### src/rtl/slow_pkg.sv
// -----------------------------------------------------------------------------
// slow_pkg
//  Shared definitions for the slow-mode scheduler.
//  - slowState_t : scheduler state encoding (FAST/TOSLOW/SLOW/TOFAST)
//  - IACK..SND   : bit positions of the six peripheral select/enable pairs
//  - TO_SCALE_DEF: default number of extra low-order hold-counter bits
// -----------------------------------------------------------------------------
package slow_pkg;

  typedef enum logic [1:0] {
    FAST   = 2'b00,
    TOSLOW = 2'b01,
    SLOW   = 2'b10,
    TOFAST = 2'b11
  } slowState_t;

  localparam int IACK    = 0;
  localparam int VIA     = 1;
  localparam int IWM     = 2;
  localparam int SCC     = 3;
  localparam int SCSI    = 4;
  localparam int SND     = 5;
  localparam int NUM_DEV = 6;

  localparam int TO_SCALE_DEF = 4;

endpackage

### src/rtl/slow_hold_ctr.sv
// -----------------------------------------------------------------------------
// slow_hold_ctr
//  Hold-time down-counter for slow mode. Load has priority over decrement;
//  decrement saturates at zero so the counter never wraps.
//  Ports:
//    CLK     in  clock
//    nPOR    in  asynchronous active-low reset (clears count)
//    load    in  load loadVal this cycle
//    dec     in  decrement by one (ignored when load or count==0)
//    loadVal in  W-bit reload value
//    isZero  out count equals zero
// -----------------------------------------------------------------------------
module slow_hold_ctr #(
  parameter int W = 8
) (
  input  logic         CLK,
  input  logic         nPOR,
  input  logic         load,
  input  logic         dec,
  input  logic [W-1:0] loadVal,
  output logic         isZero
);

  localparam logic [W-1:0] ONE = W'(1);

  logic [W-1:0] count;

  always_ff @(posedge CLK or negedge nPOR) begin
    if (!nPOR) begin
      count <= '0;
    end else if (load) begin
      count <= loadVal;
    end else if (dec && (count != '0)) begin
      count <= count - ONE;
    end
  end

  assign isZero = (count == '0);

endmodule

### src/rtl/slow_sched.sv
// -----------------------------------------------------------------------------
// slow_sched
//  Slow-mode scheduler for the accelerator bus. When the CPU touches a
//  peripheral whose slow bit is set, it asks the clock switcher for the slow
//  clock and stalls the access until the switch is acknowledged. Slow mode is
//  held for SlowTimeout * 2^TO_SCALE Tick pulses after the last slow access.
//  Ports:
//    CLK, nPOR            clock, asynchronous active-low reset
//    BACT                 CPU bus cycle active
//    Tick                 hold countdown timebase strobe
//    *CS                  decoded peripheral selects
//    Slow*                per-device slow enables
//    SlowClockGate        gate fast clock while slow
//    SlowTimeout[3:0]     hold-time setting
//    SlowAck              clock switcher reports slow clock in effect
//    SlowReq              request slow clock (registered)
//    BusHold              stall current CPU access (combinational)
//    ClockGate            fast-clock gate enable (registered)
//    SlowActive           scheduler is in SLOW (registered)
// -----------------------------------------------------------------------------
module slow_sched
  import slow_pkg::*;
#(
  parameter int TO_SCALE = TO_SCALE_DEF
) (
  input  logic       CLK,
  input  logic       nPOR,
  input  logic       BACT,
  input  logic       Tick,
  input  logic       IACKCS,
  input  logic       VIACS,
  input  logic       IWMCS,
  input  logic       SCCCS,
  input  logic       SCSICS,
  input  logic       SndCS,
  input  logic       SlowIACK,
  input  logic       SlowVIA,
  input  logic       SlowIWM,
  input  logic       SlowSCC,
  input  logic       SlowSCSI,
  input  logic       SlowSnd,
  input  logic       SlowClockGate,
  input  logic [3:0] SlowTimeout,
  input  logic       SlowAck,
  output logic       SlowReq,
  output logic       BusHold,
  output logic       ClockGate,
  output logic       SlowActive
);

  localparam int CW = 4 + TO_SCALE;

  logic [NUM_DEV-1:0] csVec;
  logic [NUM_DEV-1:0] enVec;
  logic [NUM_DEV-1:0] hitVec;
  logic               hit;

  assign csVec[IACK] = IACKCS;
  assign csVec[VIA]  = VIACS;
  assign csVec[IWM]  = IWMCS;
  assign csVec[SCC]  = SCCCS;
  assign csVec[SCSI] = SCSICS;
  assign csVec[SND]  = SndCS;

  assign enVec[IACK] = SlowIACK;
  assign enVec[VIA]  = SlowVIA;
  assign enVec[IWM]  = SlowIWM;
  assign enVec[SCC]  = SlowSCC;
  assign enVec[SCSI] = SlowSCSI;
  assign enVec[SND]  = SlowSnd;

  genvar gi;
  generate
    for (gi = 0; gi < NUM_DEV; gi++) begin : gHit
      assign hitVec[gi] = csVec[gi] & enVec[gi];
    end
  endgenerate

  assign hit = BACT & (|hitVec);

  slowState_t state, stateNext;
  logic       hitSeen, hitSeenNext;
  logic       ctrLoad, ctrDec, ctrZero;

  slow_hold_ctr #(.W(CW)) uHoldCtr (
    .CLK     (CLK),
    .nPOR    (nPOR),
    .load    (ctrLoad),
    .dec     (ctrDec),
    .loadVal ({SlowTimeout, {TO_SCALE{1'b0}}}),
    .isZero  (ctrZero)
  );

  always_comb begin
    stateNext   = state;
    hitSeenNext = 1'b0;
    ctrLoad     = 1'b0;
    ctrDec      = 1'b0;
    case (state)
      FAST: begin
        if (hit) stateNext = TOSLOW;
      end
      TOSLOW: begin
        // Counter is primed on entry so the stalled access gets a full hold.
        if (SlowAck) begin
          stateNext = SLOW;
          ctrLoad   = 1'b1;
        end
      end
      SLOW: begin
        ctrLoad = hit;
        ctrDec  = Tick;
        // Losing the ack while slow means the switcher is out of step:
        // go back and re-request rather than run a slow device fast.
        if (!SlowAck) begin
          stateNext = TOSLOW;
        end else if (ctrZero && !BACT) begin
          stateNext = TOFAST;
        end
      end
      TOFAST: begin
        // A slow access arriving mid-release must still wait for the
        // switcher to finish going fast before re-requesting.
        hitSeenNext = hitSeen | hit;
        if (!SlowAck) begin
          hitSeenNext = 1'b0;
          stateNext   = (hitSeen | hit) ? TOSLOW : FAST;
        end
      end
      default: stateNext = FAST;
    endcase
  end

  always_ff @(posedge CLK or negedge nPOR) begin
    if (!nPOR) begin
      state      <= FAST;
      hitSeen    <= 1'b0;
      SlowReq    <= 1'b0;
      ClockGate  <= 1'b0;
      SlowActive <= 1'b0;
    end else begin
      state      <= stateNext;
      hitSeen    <= hitSeenNext;
      SlowReq    <= (stateNext == TOSLOW) || (stateNext == SLOW);
      ClockGate  <= SlowClockGate && (stateNext == SLOW);
      SlowActive <= (stateNext == SLOW);
    end
  end

  assign BusHold = hit & (state != SLOW);

endmodule

### config.mk
export PLATFORM = ihp-sg13g2
export DESIGN_NAME = slow_sched
export DESIGN_NICKNAME = d
export VERILOG_FILES = /design/src/rtl/slow_pkg.sv /design/src/rtl/slow_hold_ctr.sv /design/src/rtl/slow_sched.sv
export SDC_FILE = /design/constraint.sdc
export NUM_CORES = 1
export LEC_CHECK = 0
export BUFFER_PORTS_ARGS = -buffer_cell sg13g2_buf_2
export CAP_MARGIN = 20
export CORE_AREA = 18 18 81 84
export CTS_BUF_LIST = sg13g2_buf_2 sg13g2_buf_4 sg13g2_buf_8
export DETAILED_ROUTE_END_ITERATION = 10
export DIE_AREA = 0 0 99 102
export PLACE_DENSITY = 0.71
export SLEW_MARGIN = 5
export SYNTH_ARGS = -nofsm -noshare
export SYNTH_HDL_FRONTEND = slang
export SYNTH_SLANG_ARGS = --single-unit
### constraint.sdc
create_clock -name CLK -period 1.1 [get_ports CLK]
set_clock_uncertainty 0.05 [all_clocks]
set_input_delay 0 -clock CLK [delete_from_list [all_inputs] [get_ports CLK]]
set_output_delay 0 -clock CLK [all_outputs]
set_load 0.03 [all_outputs]
## Word level (Yosys, flattened, before mapping)

Cells that the tools add are included.

| cells by class | value |
|---|---|
| $add $sub $neg | 1 |
| reduce and logical (&&, ||, !) cells | 10 |
| mux-type cells | 14 |
| bitwise operators | 9 |
| equal/unequal tests | 6 |

Operators with widths:

| cell | number |
|---|---|
| $mux W8 | 2 |
| $mux W2 | 5 |
| $and A1 B1 Y1 | 8 |
| $logic_not A8 Y1 | 1 |
| $pmux W2 S4 | 1 |
| $reduce_bool A8 Y1 | 1 |
| $sub A8 B1 Y8 const B | 1 |
| $eq A2 B2 Y1 const B | 3 |
| $reduce_or A6 Y1 | 1 |
| $mux W1 | 5 |
| $eq A2 B1 Y1 const B | 2 |
| $logic_and A1 B1 Y1 | 3 |
| $logic_not A2 Y1 | 1 |
| $ne A2 B2 Y1 const B | 1 |
| $pmux W1 S2 | 1 |
| $reduce_bool A2 Y1 | 1 |
| $logic_not A1 Y1 | 1 |
| $logic_or A1 B1 Y1 | 1 |
| $or A1 B1 Y1 | 1 |

| storage, ports and cells | value |
|---|---|
| bits in registers | 14 |
| word-level logic and storage cells | 46 |

## Depth between registers and ports, before layout

Gate-level depths: netlist (run 1).

| depth | value |
|---|---|
| depth after elaboration | 9 |
| mapped depth | 6 |
| depth with buffers taken out | 5 |

## Modules after synthesis

From an unflattened synthesis (run 1), not the netlist that was laid out.

| unflattened totals | value |
|---|---|
| cell total of the unflattened synthesis | 95 |
| area total of the unflattened synthesis | 1473.0 µm² |

Modules (own cells, without submodules):

| module | seq. area each (µm²) | area each (µm²) | times used | cells an instance |
|---|---|---|---|---|
| slow_hold_ctr | 391.9 | 845.4 | 1 | 52 |
| slow_sched | 293.9 | 627.6 | 1 | 43 |

## Least setup slack after synthesis (run 1)

No wires, ideal clock.

| timing path | value |
|---|---|
| path kind | register to register |
| from | reg state[1] |
| to | reg uHoldCtr.count[6] |
| setup slack | 39 ps |
| clock period less this slack | 1061 ps |
| setup time | 122 ps |
| data arrival time | 889 ps |
| path buffers | 1 |
| cell stages (with the launch flop) | 7 |
| cells stage by stage | dfrbpq_1 -> buf_16 -> nand3b_1 -> a21oi_2 -> nand4_1 -> xnor2_1 -> mux2_1 |

| on the way | value |
|---|---|
| longest elaborated chain between the ends | 4 |
| elaborated cells between the ends (all ways) | 7 |
| those cells by class | eq/ne (2); mux (3); reduce/logical (2) |

RTL lines:

| element | RTL line | source |
|---|---|---|
| start: declaration | slow_sched.sv:81 | `slowState_t state, stateNext;` |
| start signal: assignment | slow_sched.sv:142 | `state <= stateNext;` |
| $eq A2 B2 Y1 | slow_sched.sv:99 | `case (state)` |
| $mux W1 | slow_sched.sv:99 |  |
| $logic_and A1 B1 Y1 | slow_hold_ctr.sv:33 | `end else if (dec && (count != '0)) begin` |
| $reduce_bool A2 Y1 (no line) | n/a |  |
| end signal: assignment | slow_hold_ctr.sv:32 | `count <= loadVal;` |
| end signal: assignment | slow_hold_ctr.sv:34 | `count <= count - ONE;` |
| end: declaration | slow_hold_ctr.sv:26 | `logic [W-1:0] count;` |

Several ways; a longest one is shown, not always the timed one.
A chain may end at the register's enable or synchronous reset.

## Final worst setup path (run 1)

| timing path | value |
|---|---|
| from | reg uHoldCtr.count[6] |
| to | reg SlowActive |

| on the way | value |
|---|---|
| longest elaborated chain between the ends | 6 |

RTL lines:

| element | RTL line | source |
|---|---|---|
| $logic_not A8 Y1 | slow_hold_ctr.sv:38 | `assign isZero = (count == '0);` |
| $logic_and A1 B1 Y1 | slow_sched.sv:117 | `end else if (ctrZero && !BACT) begin` |
| $mux W2 | slow_sched.sv:117 |  |
| $mux W2 | slow_sched.sv:115 | `if (!SlowAck) begin` |
| $pmux W2 S4 | slow_sched.sv:99 |  |
| $eq A2 B2 Y1 | slow_sched.sv:146 | `SlowActive <= (stateNext == SLOW);` |
| end signal: assignment | slow_sched.sv:146 |  |
| end: declaration | slow_sched.sv:48 | `output logic SlowActive` |

Every way passes these cells.

==> reports/qor.yml, run 1 <==
timing:
  drv_fanout: 0
  max_freq_mhz: 941
  post-route-min-period_ns: 1.06
  min_period_over_period: 0.966
  setup_ws_ns: 0.0378
  hold_violations: 0
  tightest_slew_ns: 0.246
  drv_slew: 0
  rsz0062_at_grt: "yes"
  finalSetupViolations: 0
  tns_ns: 0
  slew_headroom: 0.902
clock_network:
  clk_latency_ns: 0.17
  cts_sinks: 14
  clk_pin_slew_ns: 0.07
  clockBufferDepth: 2
  numCtsBuffers: 3
  cts-root-buf: "buf_2"
  cts_tree: "built"
  htree_levels: 1
final_layout:
  area_growth_pct: 32.3
  multi_input_area_um2: 628
  layout_common_cells: "buf_2 (29), buf_1 (15), dfrbpq_1 (7), dfrbpq_2 (7)"
  fillers: 252
  final_common_cell: "buf_2"
  layout.cells.non_filler: 125
  fin_nets: 149
  seqCellArea_um2: 699
  drive_gt1_frac: 0.352
  postLayoutCoreUtil: 0.459
  antenna_cells: 0
  final_area_um2: 1840
routing:
  wl_um: 2950
  dr_wl_metal3_um: 1290
  wl_metal2_um: 1590
  routed-via-count: 684
  drt_first_pass_iters: 4
  drtIter0Drc: 33
  wl_metal4_um: 68
  drc_errors: 0
  wl_per_cell_um: 23.6
  detail_route.vias_per_cell: 5.47
  drtAntennaViolNets: 0
floorplan:
  rows: 17
  die_x_um: 99
  fp.dieArea_um2: 10100
  fp.dieH_um: 102
  taps: 0
  start_util: 0.347
  ios: 26
  fp.coreArea_um2: 4010
synth:
  synth-seq-area-share: 0.493
  synthesis.area_um2: 1390
  synth_cell_types: 23
  syn_inst: 77
  yosys_register_bits: 14
  synth-warning-count: 1
  synthesis.nets: 99
  postSynthAreaPerCell_um2: 18.1
setup_path:
  critPathBufInv: 2
  critPathArrivalTime_ns: 1.08
  required_ns: 1.12
  end_kind: "flip-flop"
  critical_path.max_stage_delay_ns: 0.21
  worstPathMaxFanout: 3
  slowest_stage: "dfrbpq_2"
  crit_path_cell_trace: "nor4_2 > buf_2 > nand2_2 > o21ai_1 > a21oi_2 > buf_1"
  start_kind: "flip-flop"
  crit_type: "reg -> reg"
  cpLargestDelayFamily: "simple AND/OR/NAND/NOR gates"
power_and_ir_drop:
  vdd_drop_max_uv: 6780
  powerDensity_nw_per_um2: 1030
  p_leak_uw: 0.145
grt:
  grt_pass1_wl_um: 4490
  grt_start_max_net_pins: 9
  antenna_found_initial: 0
  grt_pass1_vias: 687
  grt_overflow: 0
  grt.total_usage: 0.0410
placed_design:
  dp_cells: 104
  place_area_um2: 1580
  dpl_worst_slack_ns: 0.00853
  hpwl_um: 2150
  place.gp.congestion: 0.583
  buffer_ports.inserted: 25
run_status:
  status: "finished, final reports clean"
flow_run:
  maxCapViolCount: 0
min_path:
  min_path_type: "in -> async"
final timing paths:
path / start / to / slack (ns) / cells past startpoint
max in group asynchronous: nPOR / uHoldCtr.count[4]$_DFFE_PN0P_ / 0.67 / 2
worst max-delay path: uHoldCtr.count[6]$_DFFE_PN0P_ / SlowActive$_DFF_PN0_ / 0.04 / 6
worst min register to register: hitSeen$_DFF_PN0_ / hitSeen$_DFF_PN0_ / 0.26 / 2
worst min-delay path: nPOR / state[1]$_DFF_PN0_ / 0.01 / 1
worst max register to register: uHoldCtr.count[6]$_DFFE_PN0P_ / SlowActive$_DFF_PN0_ / 0.04 / 6
min in group CLK: BACT / state[0]$_DFF_PN0_ / 0.09 / 4
registers in the layout (all words and copies together) (netlist names):
register        flops
SlowReq             1
state               2
ClockGate           1
hitSeen             1
SlowActive          1
uHoldCtr.count      8
synthesized netlist by cell type:
master,instances,area share
nor2b_1,2,0.013
a21oi_2,1,0.010
mux2_1,5,0.065
nand4_1,1,0.0078
a22oi_1,3,0.023
xnor2_1,4,0.042
o21ai_1,4,0.026
or2_1,1,0.0065
nor4_2,2,0.031
nand3_1,5,0.033
nand2_1,7,0.037
a221oi_1,1,0.010
nor2_1,4,0.021
nor3_1,2,0.013
buf_16,1,0.033
and2_1,2,0.013
buf_8,1,0.017
inv_1,4,0.016
nand2b_1,4,0.026
nand3b_1,2,0.018
dfrbpq_1,14,0.49
buf_2,1,0.0065
a21oi_1,6,0.039
final cells by class:
| class | count | area share |
|---|---|---|
| sequential | 14 | 0.379 |
| timing repair buffer | 48 | 0.253 |
| clock buffer | 3 | 0.0148 |
| inverter | 4 | 0.0118 |
| multi-input combinational | 56 | 0.341 |
metrics by stage:
step | hold WS [ns] | power, uW
after CTS | 0.0154 | 1730
after global routing | 0.00798 | 2000
after global placement | 0.102 | 1550
after floorplan | 0.0346 | 1480
final | 0.0137 | 1890
after detailed placement | 0.104 | 1570
per-layer routing:
metal	track usage	up-vias	share of wire
Metal5	0	-	0
Metal4	0	0	0.023
Metal3	0.0624	14	0.44
Metal2	0.106	295	0.54
Metal1	-	375	-
repair_timing:
item                                    4_1_cts  5_1_grt
resized for setup                             1       10
setup buffers                                 0       12
endpoints found under the setup margin        2       12
pin swaps                                     0        8
hold buffers                                  6        0
endpoints found under the hold margin         7        0
gates cloned                                  0        0
power breakdown:
group / internal (uW) / switching [uW]
clock: 54.9 / 94.6
combinational: 354 / 320
sequential: 965 / 102
cells by family (layout without fill, tap and decap cells):
family | Yosys count | after routing | share of synthesized area
xor+xnor | 4 | 4 | 0.0417
flops | 14 | 14 | 0.493
buf+inv | 7 | 55 | 0.0717
compound gates | 15 | 15 | 0.109
mux | 5 | 5 | 0.0652
simple gates | 32 | 32 | 0.219
(Power assumes the default switching activity.)
==> run 2, diff against run 1 <==
--- a/config.mk
+++ b/config.mk
@@ -5,13 +5,14 @@
 export SDC_FILE = /design/constraint.sdc
 export NUM_CORES = 1
 export LEC_CHECK = 0
+export ABC_AREA = 1
 export BUFFER_PORTS_ARGS = -buffer_cell sg13g2_buf_2
 export CAP_MARGIN = 20
 export CORE_AREA = 18 18 81 84
 export CTS_BUF_LIST = sg13g2_buf_2 sg13g2_buf_4 sg13g2_buf_8
 export DETAILED_ROUTE_END_ITERATION = 10
 export DIE_AREA = 0 0 99 102
-export PLACE_DENSITY = 0.71
+export PLACE_DENSITY = 0.73
 export SLEW_MARGIN = 5
 export SYNTH_ARGS = -nofsm -noshare
 export SYNTH_HDL_FRONTEND = slang
==> run 2 against run 1 <==
The run now ends with negative setup slack unresolved. Critical path depth up 3. Maximum frequency down 5.4%. Non-clock buffer count up 3. Power up 1.4%. Global-route usage up 0.26 points. Count of clock-buffer cells in the layout unchanged. Synthesized cell count up 39%. Sequential share of layout area down 2.9 points. Via count up 26%. Clock power up 4%. Highest routed layer unchanged.
==> reports/qor.yml, run 2 <==
timing:
  timing.hold.ws_ns: 0.0181
  post-route-min-period_ns: 1.12
  max_freq_mhz: 891
  tightest_slew_ns: 0.224
  min_period_over_period: 1.02
  drv_slew: 0
  drv_fanout: 0
  hold_violations: 0
  finalSetupViolations: 4
  slew_headroom: 0.911
  rsz0062_at_grt: "yes"
  setup_ws_ns: -0.0230
power_and_ir_drop:
  netSwitchingFraction: 0.308
  p_leak_uw: 0.137
  p_int_uw: 1330
  p_comb_frac: 0.377
  seq_power_share: 0.541
  p_sw_uw: 592
  vdd_drop_max_uv: 4980
  powerDensity_nw_per_um2: 969
  p_clk_frac: 0.081
floorplan:
  fp.dieArea_um2: 10100
  fp.coreArea_um2: 4010
  ios: 26
  die_x_um: 99
  taps: 0
  start_util: 0.365
  fp.dieH_um: 102
  rows: 17
final_layout:
  final_common_cell: "buf_2"
  largestRegisters: "uHoldCtr.count: 8 flops, state: 2 flops"
  postLayoutCoreUtil: 0.494
  layout.cells.non_filler: 160
  fillers: 243
  drive_gt1_frac: 0.306
  regMostFlops: "uHoldCtr.count"
  layout_common_cells: "buf_2 (29), nand2_1 (27), buf_1 (18), nand3_1 (12)"
  antenna_cells: 0
  largest_reg_flops: 8
  fin_nets: 184
  area_growth_pct: 35.4
grt:
  grt_start_max_net_pins: 9
  grt_pass1_wl_um: 4810
  grt_pass1_vias: 805
  grt.total_usage: 0.0436
  grt_overflow: 0
  antenna_found_initial: 0
setup_path:
  reg2reg_slack_ns: -0.02
  critical_path.max_stage_delay_ns: 0.21
  start_kind: "flip-flop"
  end_kind: "flip-flop"
  required_ns: 1.12
  r2r_start: "uHoldCtr.count[2]$_DFFE_PN0P_"
  worstPathMaxFanout: 8
  path_common_cell: "nand3_1"
  critPathArrivalTime_ns: 1.14
  slowest_stage: "dfrbpq_2"
  crit_path_cell_trace: "nor2_2 > nand3_1 > buf_4 > nor4_2 > nor2b_2 > buf_1 > nand2_2 > nand3_1 > nand3_1"
  crit_type: "reg -> reg"
  critPathLaunch: "uHoldCtr.count[2]$_DFFE_PN0P_"
synth:
  yosysTopAreaCell: "dfrbpq_1"
  yosysTopAreaCellShare: 0.469
  syn_inst: 107
  synth-warning-count: 1
  synth-seq-area-share: 0.469
  synth_most_common_cell: "nand2_1"
  synthesis.nets: 129
  postSynthAreaPerCell_um2: 13.7
  yosys-top-cells-count: "nand2_1 (30), dfrbpq_1 (14), inv_1 (12), nand3_1 (12), nor2_1 (9)"
  ys.flop_type: "dfrbpq_1"
  yosys_register_bits: 14
  synth_cell_types: 19
  synth_area_leaders: "dfrbpq_1 (47%), nand2_1 (15%), nand3_1 (7.4%)"
  synthesis.area_um2: 1460
placed_design:
  dpl_worst_slack_ns: -0.0138
  buffer_ports.inserted: 25
  place.gp.congestion: 0.490
  dp_cells: 138
  hpwl_um: 2240
routing:
  wl_per_cell_um: 19.6
  routed-via-count: 861
  drt_first_pass_iters: 4
  wl_um: 3140
  drc_errors: 0
  drtAntennaViolNets: 0
  drtIter0Drc: 68
  detail_route.vias_per_cell: 5.38
clock_network:
  cts_sinks: 14
  cts_tree: "built"
  cts-root-buf: "buf_2"
  htree_levels: 1
  clockBufferDepth: 2
  numCtsBuffers: 3
  clk_pin_slew_ns: 0.08
  clk_latency_ns: 0.18
min_path:
  min-delay-start: "SlowTimeout[2]"
  min_path_type: "in -> reg"
flow_run:
  maxCapViolCount: 0
run_status:
  status: "finished with violations"
  violations: "negative setup slack"
-- run 2: cell count changes in the layout (fill, tap and decap cells not counted), moves of 4 or more --
cell     change
nor2_2       +4
nand3_1      +7
nand2_1     +21
inv_1        +6
mux2_1       -5
-- run 2: layer usage --
| layer | track usage | vias to the layer above | wire, um |
|---|---|---|---|
| Metal5 | 0 | - | 0 |
| Metal4 | 0.000470 | 0 | 162 |
| Metal3 | 0.0554 | 33 | 1080 |
| Metal2 | 0.126 | 374 | 1890 |
| Metal1 | - | 454 | - |
-- run 2: repair_timing --
action / CTS / global route
hold buffers: 6 / 0
setup endpoints to repair: 6 / 12
gates resized for setup: 2 / 11
endpoints found under the hold margin: 12 / 0
pin swaps: 1 / 4
setup buffers: 3 / 10
-- run 2: final cells by class --
| cell class | instances | area [um^2] | area share |
|---|---|---|---|
| Inverter | 13 | 76.2 | 0.0385 |
| Multi-Input combinational cell | 79 | 704 | 0.356 |
| Sequential cell | 14 | 693 | 0.350 |
| Clock buffer | 3 | 27.2 | 0.0137 |
| Timing Repair Buffer | 51 | 479 | 0.242 |
-- run 2: through the flow --
step,power (uW),area [um^2],setup TNS [ns]
2_1_floorplan,1430,1460,0
3_3_place_gp,1580,1720,0
3_5_place_dp,1620,1720,-0.0195
4_1_cts,1820,1880,0
5_1_grt,2040,1980,-0.538
6_report,1920,1980,-0.0552
-- run 2: power by group through the flow --
stage	clock (uW)	combinational [uW]	sequential, uW
floorplan	0	388	1040
global placement	0	555	1030
CTS	162	639	1020
finish	156	724	1040
global route	183	806	1050
detailed placement	0	587	1030
-- run 2: critical path, delay by kind of cell, from the launching register on --
family | cells | cell delay (ns)
AND/OR/NAND/NOR | 7 | 0.56
buffers and inverters | 2 | 0.19
flip-flops | 1 | 0.21
-- run 2: worst paths after layout --
path,end,cells after the start
max,uHoldCtr.count[5]$_DFFE_PN0P_,9
min,uHoldCtr.count[6]$_DFFE_PN0P_,5
max reg2reg,uHoldCtr.count[5]$_DFFE_PN0P_,9
min reg2reg,uHoldCtr.count[1]$_DFFE_PN0P_,2
max in group asynchronous,state[0]$_DFF_PN0_,3
min in group asynchronous,uHoldCtr.count[4]$_DFFE_PN0P_,2
-- run 2: cell families (layout without fill, tap and decap cells) --
kind of cell / Yosys count / in the layout / share of synthesized area
and+or+nand+nor: 69 / 69 / 0.400
buffers and inverters: 14 / 67 / 0.0658
AOI/OAI and AO/OA: 9 / 9 / 0.0558
xor gates and xnor gates: 1 / 1 / 0.00993
DFF: 14 / 14 / 0.469
==> run 3, diff against run 2 <==
--- a/config.mk
+++ b/config.mk
@@ -12,6 +12,7 @@
 export CTS_BUF_LIST = sg13g2_buf_2 sg13g2_buf_4 sg13g2_buf_8
 export DETAILED_ROUTE_END_ITERATION = 10
 export DIE_AREA = 0 0 99 102
+export MAX_ROUTING_LAYER = Metal4
 export PLACE_DENSITY = 0.73
 export SLEW_MARGIN = 5
 export SYNTH_ARGS = -nofsm -noshare
==> run 3 against run 2 <==
The run still ends with negative setup slack unresolved. Count of clock-buffer cells in the layout is the same. Final area stayed put. Maximum frequency decreased by 0.60%. First-iteration DRC count fell by 25%. Final cell count unchanged. Routed wire length shrank 0.41%. Die area stayed put. Via count rose by 0.23%. Power up 0.15%. Non-clock buffer count is the same. Global-route usage rose by 1.7 points.
==> reports/qor.yml, run 3 (synthesis gave the netlist of run 2 again) <==
final_layout:
  final_area_um2: 1980
  regMostFlops: "uHoldCtr.count"
  seqCellArea_um2: 693
  layout.cells.non_filler: 160
  fin_nets: 184
  largestRegisters: "uHoldCtr.count: 8 flops, state: 2 flops"
  layout_common_cells: "buf_2 (29), nand2_1 (27), buf_1 (18), nand3_1 (12)"
  fillers: 243
  drive_gt1_frac: 0.306
  multi_input_area_um2: 704
  largest_reg_flops: 8
  area_growth_pct: 35.4
  antenna_cells: 0
  final_common_cell: "buf_2"
setup_path:
  reg2reg_slack_ns: -0.03
  end_kind: "flip-flop"
  worstPathMaxFanout: 8
  crit_type: "reg -> reg"
  r2r_end: "uHoldCtr.count[5]$_DFFE_PN0P_"
  r2r_start: "uHoldCtr.count[2]$_DFFE_PN0P_"
  start_kind: "flip-flop"
  required_ns: 1.12
  critPathArrivalTime_ns: 1.15
  r2r_cells: 9
timing:
  min_period_over_period: 1.03
  finalSetupViolations: 4
  rsz0062_at_grt: "yes"
  slew_headroom: 0.910
  tightest_slew_ns: 0.226
  drv_fanout: 0
  drv_slew: 0
  hold_violations: 0
  setup_ws_ns: -0.0298
  post-route-min-period_ns: 1.13
  max_freq_mhz: 885
grt:
  grt_overflow: 0
  grt_pass1_vias: 813
  grt_pass1_wl_um: 4820
  grt_start_max_net_pins: 9
  antenna_found_initial: 0
  grt.total_usage: 0.0602
floorplan:
  fp.coreArea_um2: 4010
  fp.dieArea_um2: 10100
  ios: 26
  rows: 17
  taps: 0
  fp.dieH_um: 102
  start_util: 0.365
  die_x_um: 99
flow_run:
  maxCapViolCount: 0
placed_design:
  place.gp.congestion: 0.606
  hpwl_um: 2240
  dp_cells: 138
  place_area_um2: 1720
  buffer_ports.inserted: 25
clock_network:
  clk_latency_ns: 0.18
  cts_sinks: 14
  clk_pin_slew_ns: 0.08
  htree_levels: 1
  cts-root-buf: "buf_2"
  clockBufferDepth: 2
  cts_tree: "built"
  numCtsBuffers: 3
power_and_ir_drop:
  p_leak_uw: 0.137
  powerDensity_nw_per_um2: 970
  vdd_drop_max_uv: 5010
  total_power_uw: 1920
min_path:
  min_to: "uHoldCtr.count[6]$_DFFE_PN0P_"
  min-delay-start: "SlowTimeout[2]"
  holdPathStages: 5
  min_path_type: "in -> reg"
run_status:
  status: "finished with violations"
  violations: "negative setup slack"
routing:
  wl_per_cell_um: 19.5
  routed-via-count: 863
  detail_route.vias_per_cell: 5.39
  drc_errors: 0
  wl_um: 3120
  drt_first_pass_iters: 4
  drtIter0Drc: 51
  drtAntennaViolNets: 0
[run 3: worst max-delay path by stage]
stage                             startpoint                            end  slack [ns]
6_report       uHoldCtr.count[2]$_DFFE_PN0P_  uHoldCtr.count[5]$_DFFE_PN0P_       -0.03
5_1_grt        uHoldCtr.count[2]$_DFFE_PN0P_  uHoldCtr.count[5]$_DFFE_PN0P_       -0.11
4_1_cts        uHoldCtr.count[2]$_DFFE_PN0P_  uHoldCtr.count[4]$_DFFE_PN0P_      0.0002
3_5_place_dp   uHoldCtr.count[2]$_DFFE_PN0P_  uHoldCtr.count[4]$_DFFE_PN0P_       -0.01
3_3_place_gp   uHoldCtr.count[2]$_DFFE_PN0P_  uHoldCtr.count[4]$_DFFE_PN0P_        0.04
2_1_floorplan  uHoldCtr.count[0]$_DFFE_PN0P_  uHoldCtr.count[3]$_DFFE_PN0P_        0.06
[run 3: cell type report]
class | instances | area share
clock buffer | 3 | 0.0137
inverter | 13 | 0.0385
multi-input combinational | 79 | 0.356
sequential | 14 | 0.350
timing repair buffer | 51 | 0.242
[run 3: worst max-delay path, cell delays in order, from the launching register on]
cell,delay (ns)
dfrbpq_2,0.21
nor2_2,0.06
nand3_1,0.10
buf_4,0.10
nor4_2,0.10
nor2b_2,0.10
buf_1,0.10
nand2_2,0.04
nand3_1,0.10
nand3_1,0.06
[run 3: per-stage QoR]
step | worst slack, ns | TNS (ns) | utilization | hold slack (ns)
6_report | -0.0298 | -0.0766 | 0.494 | 0.0145
5_1_grt | -0.107 | -0.538 | 0.494 | 0.0222
4_1_cts | 0.000178 | 0 | 0.468 | 0.0120
3_5_place_dp | -0.0138 | -0.0195 | 0.428 | 0.105
3_3_place_gp | 0.0423 | 0 | 0.428 | 0.106
2_1_floorplan | 0.0613 | 0 | - | 0.0401
[run 3: per-layer routing]
| layer | track usage | part of all wire | vias to the layer above | routed length, um |
|---|---|---|---|---|
| Metal1 | - | - | 455 | - |
| Metal2 | 0.126 | 0.60 | 375 | 1870 |
| Metal3 | 0.0557 | 0.35 | 33 | 1100 |
| Metal4 | 0 | 0.050 | 0 | 157 |
| Metal5 | - | 0 | - | 0 |
[run 3: where the power goes]
part	switching [uW]	internal, uW
Clock	103	55.1
Combinational	399	326
Sequential	92.7	944
[run 3: timing repair]
action,in CTS,in global routing
gates resized for setup,2,11
pin swaps,1,4
setup buffers,3,10
hold buffers,6,0
hold endpoints to repair,12,0
setup endpoints to repair,6,12
